[config.mk]
export PLATFORM = asap7
export DESIGN_NAME = mu0_core_flat
export DESIGN_NICKNAME = d
export VERILOG_FILES = /design/src/rtl/mu0_pkg.sv /design/src/rtl/mu0_if.sv /design/src/rtl/mu0_control.sv /design/src/rtl/mu0_core.sv /design/src/flat_wrapper.sv
export SDC_FILE = /design/constraint.sdc
export NUM_CORES = 1
export LEC_CHECK = 0
export ABC_CLOCK_PERIOD_IN_PS = 1080
export BUFFER_PORTS_ARGS = -buffer_cell BUFx2_ASAP7_75t_R
export CORE_MARGIN = 1
export CORE_UTILIZATION = 57
export CORNER = WC
export CTS_CLUSTER_DIAMETER = 8
export DETAILED_ROUTE_END_ITERATION = 10
export GPL_ROUTABILITY_DRIVEN = 0
export PLACE_DENSITY = 0.79
export SYNTH_ARGS = -nofsm -noshare
export SYNTH_HDL_FRONTEND = slang
export SYNTH_SLANG_ARGS = --single-unit
export TNS_END_PERCENT = 20
[constraint.sdc]
# times in ps, capacitances in fF
create_clock -name clk -period 1080 [get_ports clk]
set_clock_uncertainty 20 [all_clocks]
set_input_delay 162 -clock clk [delete_from_list [all_inputs] [get_ports clk]]
set_output_delay 162 -clock clk [all_outputs]
set_load 2 [all_outputs]
[src/rtl/mu0_pkg.sv]
// mu0_pkg: shared widths, opcode encodings and controller state type for the
// MU0 accumulator CPU.
package mu0_pkg;

  localparam int DATA_W = 16;
  localparam int ADDR_W = 12;

  localparam logic [3:0] OP_LDA = 4'h0;
  localparam logic [3:0] OP_STA = 4'h1;
  localparam logic [3:0] OP_ADD = 4'h2;
  localparam logic [3:0] OP_SUB = 4'h3;
  localparam logic [3:0] OP_JMP = 4'h4;
  localparam logic [3:0] OP_JGE = 4'h5;
  localparam logic [3:0] OP_JNE = 4'h6;
  localparam logic [3:0] OP_STP = 4'h7;

  typedef enum logic {
    FETCH   = 1'b0,
    EXECUTE = 1'b1
  } state_t;

endpackage

[src/rtl/mu0_if.sv]
// mu0_if: single memory port between the MU0 core (master) and external memory
// (slave).
// Handshake: there is no valid/ready pair. memory_read and memory_write are
// one-cycle strobes, never both high. On a read, memory drives data_in
// combinationally from address in the same cycle. On a write, memory captures
// data_out at address on the rising edge that ends the cycle.
interface mu0_if;
  import mu0_pkg::*;

  logic [ADDR_W-1:0] address;
  logic [DATA_W-1:0] data_in;
  logic [DATA_W-1:0] data_out;
  logic              memory_read;
  logic              memory_write;

  modport master (
    output address, data_out, memory_read, memory_write,
    input  data_in
  );

  modport slave (
    input  address, data_out, memory_read, memory_write,
    output data_in
  );
endinterface

[src/rtl/mu0_control.sv]
// mu0_control: two-state fetch/execute FSM plus opcode decoder for MU0.
// Optional macro MU0_ILLEGAL_HALT_EN: opcodes 8-F halt the CPU instead of
// acting as no-ops.
module mu0_control
  import mu0_pkg::*;
(
  input  logic       clk,
  input  logic       rst,
  input  logic [3:0] opcode_i,
  input  logic       flag_n_i,
  input  logic       flag_z_i,
  output logic       memory_read_o,
  output logic       memory_write_o,
  output logic       fetch_o,
  output logic       pc_load_o,
  output logic       acc_load_o,
  output logic       acc_mem_o,
  output logic       alu_sub_o,
  output logic       halted_o,
  output state_t     state_o
);

  state_t state_q, state_d;
  logic   halted_q, halted_d;

  // State and halt registers; reset returns to a clean fetch.
  always_ff @(posedge clk) begin
    if (rst) begin
      state_q  <= FETCH;
      halted_q <= 1'b0;
    end else begin
      state_q  <= state_d;
      halted_q <= halted_d;
    end
  end

  // Next state and per-cycle control strobes; a halted CPU parks in EXECUTE
  // with every strobe low, which freezes the whole datapath.
  always_comb begin
    state_d        = state_q;
    halted_d       = halted_q;
    memory_read_o  = 1'b0;
    memory_write_o = 1'b0;
    fetch_o        = 1'b0;
    pc_load_o      = 1'b0;
    acc_load_o     = 1'b0;
    acc_mem_o      = 1'b0;
    alu_sub_o      = 1'b0;
    case (state_q)
      FETCH: begin
        fetch_o       = 1'b1;
        memory_read_o = 1'b1;
        state_d       = EXECUTE;
      end
      EXECUTE: begin
        if (!halted_q) begin
          state_d = FETCH;
          case (opcode_i)
            OP_LDA: begin
              memory_read_o = 1'b1;
              acc_load_o    = 1'b1;
              acc_mem_o     = 1'b1;
            end
            OP_STA: memory_write_o = 1'b1;
            OP_ADD: begin
              memory_read_o = 1'b1;
              acc_load_o    = 1'b1;
            end
            OP_SUB: begin
              memory_read_o = 1'b1;
              acc_load_o    = 1'b1;
              alu_sub_o     = 1'b1;
            end
            OP_JMP: pc_load_o = 1'b1;
            OP_JGE: pc_load_o = !flag_n_i;
            OP_JNE: pc_load_o = !flag_z_i;
            OP_STP: begin
              halted_d = 1'b1;
              state_d  = EXECUTE;
            end
            default: begin
`ifdef MU0_ILLEGAL_HALT_EN
              halted_d = 1'b1;
              state_d  = EXECUTE;
`endif
            end
          endcase
        end
      end
    endcase
  end

  assign halted_o = halted_q;
  assign state_o  = state_q;

endmodule

[src/rtl/mu0_core.sv]
// mu0_core: MU0 16-bit accumulator CPU. It holds the PC, ACC and IR datapath
// and instantiates mu0_control. Memory is external and is reached through
// mu0_if. Optional macro MU0_ILLEGAL_HALT_EN is handled in mu0_control.
module mu0_core
  import mu0_pkg::*;
(
  input  logic              clk,
  input  logic              rst,
  mu0_if.master             mem,
  output logic              fetch,
  output logic [DATA_W-1:0] acc,
  output logic [ADDR_W-1:0] pc,
  output logic [1:0]        flags,
  output state_t            dbg_state,
  output logic              halted
);

  logic [ADDR_W-1:0] pc_q, pc_d;
  logic [DATA_W-1:0] acc_q, acc_d;
  logic [DATA_W-1:0] ir_q, ir_d;
  logic [DATA_W-1:0] alu_res;
  logic flag_n, flag_z;
  logic pc_load, acc_load, acc_mem, alu_sub;

  assign flag_n = acc_q[DATA_W-1];
  assign flag_z = (acc_q == '0);

  mu0_control u_control (
    .clk            (clk),
    .rst            (rst),
    .opcode_i       (ir_q[15:12]),
    .flag_n_i       (flag_n),
    .flag_z_i       (flag_z),
    .memory_read_o  (mem.memory_read),
    .memory_write_o (mem.memory_write),
    .fetch_o        (fetch),
    .pc_load_o      (pc_load),
    .acc_load_o     (acc_load),
    .acc_mem_o      (acc_mem),
    .alu_sub_o      (alu_sub),
    .halted_o       (halted),
    .state_o        (dbg_state)
  );

  // Adder/subtractor, address mux and next-state values for PC, ACC and IR.
  always_comb begin
    alu_res = alu_sub ? (acc_q - mem.data_in) : (acc_q + mem.data_in);
    pc_d    = pc_q;
    acc_d   = acc_q;
    ir_d    = ir_q;
    if (fetch) begin
      ir_d = mem.data_in;
      pc_d = pc_q + 12'd1;
    end
    if (pc_load) pc_d = ir_q[ADDR_W-1:0];
    if (acc_load) acc_d = acc_mem ? mem.data_in : alu_res;
  end

  // Datapath registers; reset abandons any instruction in flight.
  always_ff @(posedge clk) begin
    if (rst) begin
      pc_q  <= '0;
      acc_q <= '0;
      ir_q  <= '0;
    end else begin
      pc_q  <= pc_d;
      acc_q <= acc_d;
      ir_q  <= ir_d;
    end
  end

  assign mem.address  = fetch ? pc_q : ir_q[ADDR_W-1:0];
  assign mem.data_out = acc_q;
  assign acc          = acc_q;
  assign pc           = pc_q;
  assign flags        = {flag_n, flag_z};

endmodule

[src/flat_wrapper.sv]
// flat-port wrapper written by rule: the top's interface ports become plain ports
module mu0_core_flat import mu0_pkg::*;
  (clk, rst, fetch, acc, pc, flags, dbg_state, halted, mem_address, mem_data_out, mem_memory_read, mem_memory_write, mem_data_in);
  mu0_if mem_i ();
  input  logic clk;
  input  logic rst;
  output logic fetch;
  output logic [DATA_W-1:0] acc;
  output logic [ADDR_W-1:0] pc;
  output logic [1:0] flags;
  output state_t dbg_state;
  output logic halted;
  output wire logic [$bits(mem_i.address)-1:0] mem_address;
  output wire logic [$bits(mem_i.data_out)-1:0] mem_data_out;
  output wire logic [$bits(mem_i.memory_read)-1:0] mem_memory_read;
  output wire logic [$bits(mem_i.memory_write)-1:0] mem_memory_write;
  input wire logic [$bits(mem_i.data_in)-1:0] mem_data_in;
  assign mem_address = mem_i.address;
  assign mem_data_out = mem_i.data_out;
  assign mem_memory_read = mem_i.memory_read;
  assign mem_memory_write = mem_i.memory_write;
  assign mem_i.data_in = mem_data_in;
  mu0_core u_core (.clk(clk), .rst(rst), .mem(mem_i), .fetch(fetch), .acc(acc), .pc(pc), .flags(flags), .dbg_state(dbg_state), .halted(halted));
endmodule
==> results.ini <==
[timing]
rsz0062_at_grt = false
max-slew-margin-rel_pct = 23.1
setup_slack_ps = 256
min_period_ps = 824
period_share_pct = 76.3
holdWs_ps = 86.3
setup_viol = 0
final-hold-violation-count = 0
max_freq_ghz = 1.21
worst_slew_pin_slew_ps = 246
setup_tns_ps = 0
slew_viol_final = 0

[logic_synthesis]
ys_ff_latch = 46
syn_inst = 590
synth_compound_area_share_pct = 29.1
synth-warning-count = 1
synth_nets = 609
synthXorXnorAreaFrac_pct = 10.2
yosys.area_share.simple_pct = 26.5
syn-cell-area_um2 = 66.4
syn_avg_cell_area_um2 = 0.113
synth-adder-area-share_pct = 1.69
synth_comb_area_leader = compound AO/OA/AOI/OAI gates
ys_seq_area_share_pct = 20.2
yosysUniqueCellTypes = 40

[cells_and_area]
postLayoutCellArea_um2 = 70.9
antenna_cells = 0
final_common_cell = BUFx2
finalNetCount = 634
final_cell_mix = 84 x BUFx2, 68 x OA21x2, 66 x INVx1
drive_gt1_share_pct = 44.5
n_fill_cell = 642
syn2layout_area_growth_pct = 6.67
final_cells = 694

[worst_hold_path]
hp-class = reg -> reg

[setup_path]
crit_type = reg -> reg
crit_path_top_delay_cell = DFFHQNx1
setup.worst_path.end_class = flop
required_ps = 1131
worst-path-buf-inv = 0
slowest_delay_ps = 119
crit_fanout = 7
worstSetupStartpointType = flop
cp_cell_sequence = OR2x2 -> OR5x1 -> AND2x2 -> XNOR2x2 -> FAx1 -> OA211x2 -> AOI21x1 -> AND3x1 -> AO221x1 -> AO21x1 -> XOR2x2 -> AND3x1 -> OA21x2 -> OA21x2
arrival_ps = 875
worst_path_dominant_cell_family = simple AND/OR/NAND/NOR gates

[cts]
cts_hold_buf = 0
cts-buffers-inserted = 5
root_buffer = BUFx4
clockBufferDepth = 2
clock-sinks = 46
post_cts_resized = 0
htreeDepth = 2
clk-insertion-delay-late_ps = 87
clk_pin_slew_ps = 45
cts_setup_buffers = 0
cts_tree = built

[run]
maxCapViolations = 0

[pwr]
p_leak_nw = 903
power_density_nw_per_um2 = 1900
ir_drop_mv = 1.06

[global_routing]
globalRoutem2Util_pct = 24.1
grt_overflow = 0
grt_usage_pct = 10.7
use_m4_pct = 2.40
grt_first_pass_wirelength_um = 2310
grt_start_max_net_pins = 36
busiest_layer = M2
grt_pass1_vias = 4952
m3_usage_pct = 23.1

[route]
first_pass_iters = 4
final_antenna_net_count = 0
vias = 5354
via_per_inst = 7.71
wl_per_cell_um = 2.12
drcViolationCount = 0
drtIter0Drc = 133
drt_wl_total_um = 1470

[floorplanning]
fp.coreArea_um2 = 113
start_util_pct = 58.7
num_io_pins = 81
die-width_um = 12.8
rows = 39
dieHeight_um = 12.8
die_area_um2 = 164

[place]
place_area_um2 = 69.6
dpl.hpwl_um = 1120
place_ws_ps = 267
dp.cells = 686
io_buffers = 80

[status]
status = complete, no violations

[logic make-up (layout without fill, tap and decap cells)]
| kind of cell | count (synthesis) | after routing |
|---|---|---|
| and+or+nand+nor | 190 | 190 |
| AOI/OAI and AO/OA | 171 | 171 |
| buffers and inverters | 133 | 159 |
| DFF | 46 | 46 |
| xor gates and xnor gates | 42 | 42 |
| adders and majority gates | 8 | 8 |
[layout make-up]
cell class                 count  area [µm²]  area share [%]
sequential                    46        13.4            18.9
inverter                      67        2.95            4.16
clock inverter                 1       0.102           0.144
timing repair buffer          84        6.12            8.64
multi-input combinational    411        44.8            63.3
clock buffer                   7        1.15            1.63
tap                           78        2.27            3.21
[flip-flops by register name (all words and copies together) (netlist names)]
name                       count
u_core.acc                    16
u_core.ir_q                   16
u_core.u_control.halted_o      1
u_core.pc                     12
u_core.u_control.state_o       1
[through the flow]
stage / power, mW / util (%)
global placement: 0.104 / 61.5
global route: 0.139 / 62.6
floorplan: 0.0971 / -
detailed placement: 0.104 / 61.5
finish: 0.135 / 62.6
CTS: 0.135 / 62.6
[worst min-delay path: cells and delay by family (launching register included)]
kind,cells,cell delay [ps]
AO/OA/AOI/OAI,1,36
flip-flops,1,81
buffers and inverters,1,16
[power breakdown]
group / internal (mW) / switching (mW) / leakage, nW
logic: 0.0277 / 0.0267 / 754
registers: 0.0434 / 0.00426 / 125
clock network: 0.0174 / 0.0146 / 24.2
[Yosys cell counts]
cell       n  area (µm²)
BUFx2     57        4.16
OA21x2    68        6.94
INVx1     66        2.89
MAJx2      7       0.919
NAND3x1    2       0.321
AND5x1     6       0.700
BUFx12f    1       0.262
AND2x2    24        2.10
AOI22x1    4       0.583
XOR2x2     9        1.44
BUFx3      6       0.525
AO32x1     5       0.583
AO221x1    9        1.31
OA211x2   17        1.98
FAx1       1       0.204
NOR3x1     2       0.321
OA22x2     5       0.729
AO22x1     2       0.262
OAI21x1   14        1.63
AND4x1    12        1.22
AOI211x1   3       0.525
OR3x1     23        2.01
OR4x1     16        1.63
AND4x2     1       0.117
BUFx6f     2       0.292
AOI21x1   10        1.17
AO31x2     1       0.233
DFFHQNx1  46        13.4
OA222x2    1       0.175
OAI22x1    5       0.729
INVx2      1      0.0583
NAND2x1   47        4.11
AO211x2    1       0.233
OR5x1      3       0.350
XNOR2x2   32        5.13
AND3x1    23        2.01
AO21x1    26        2.27
XNOR2x1    1       0.175
NOR2x1    17        1.49
OR2x2     14        1.22
[final timing paths]
path	startpoint	endpoint	slack [ps]	cells after the start
min	u_core.ir_q[2]	u_core.ir_q[2]	86	2
max reg2reg	u_core.ir_q[13]	u_core.acc[6]	256	14
max	u_core.ir_q[13]	u_core.acc[6]	256	14
min reg2reg	u_core.ir_q[2]	u_core.ir_q[2]	86	2
[metal layers]
metal | wire length (µm) | up-vias
M7 | 0 | -
M6 | 0 | 0
M5 | 39 | 2
M4 | 173 | 66
M3 | 751 | 384
M2 | 505 | 2837
M1 | - | 2065
Note: power is estimated with default switching activity, not from simulation.
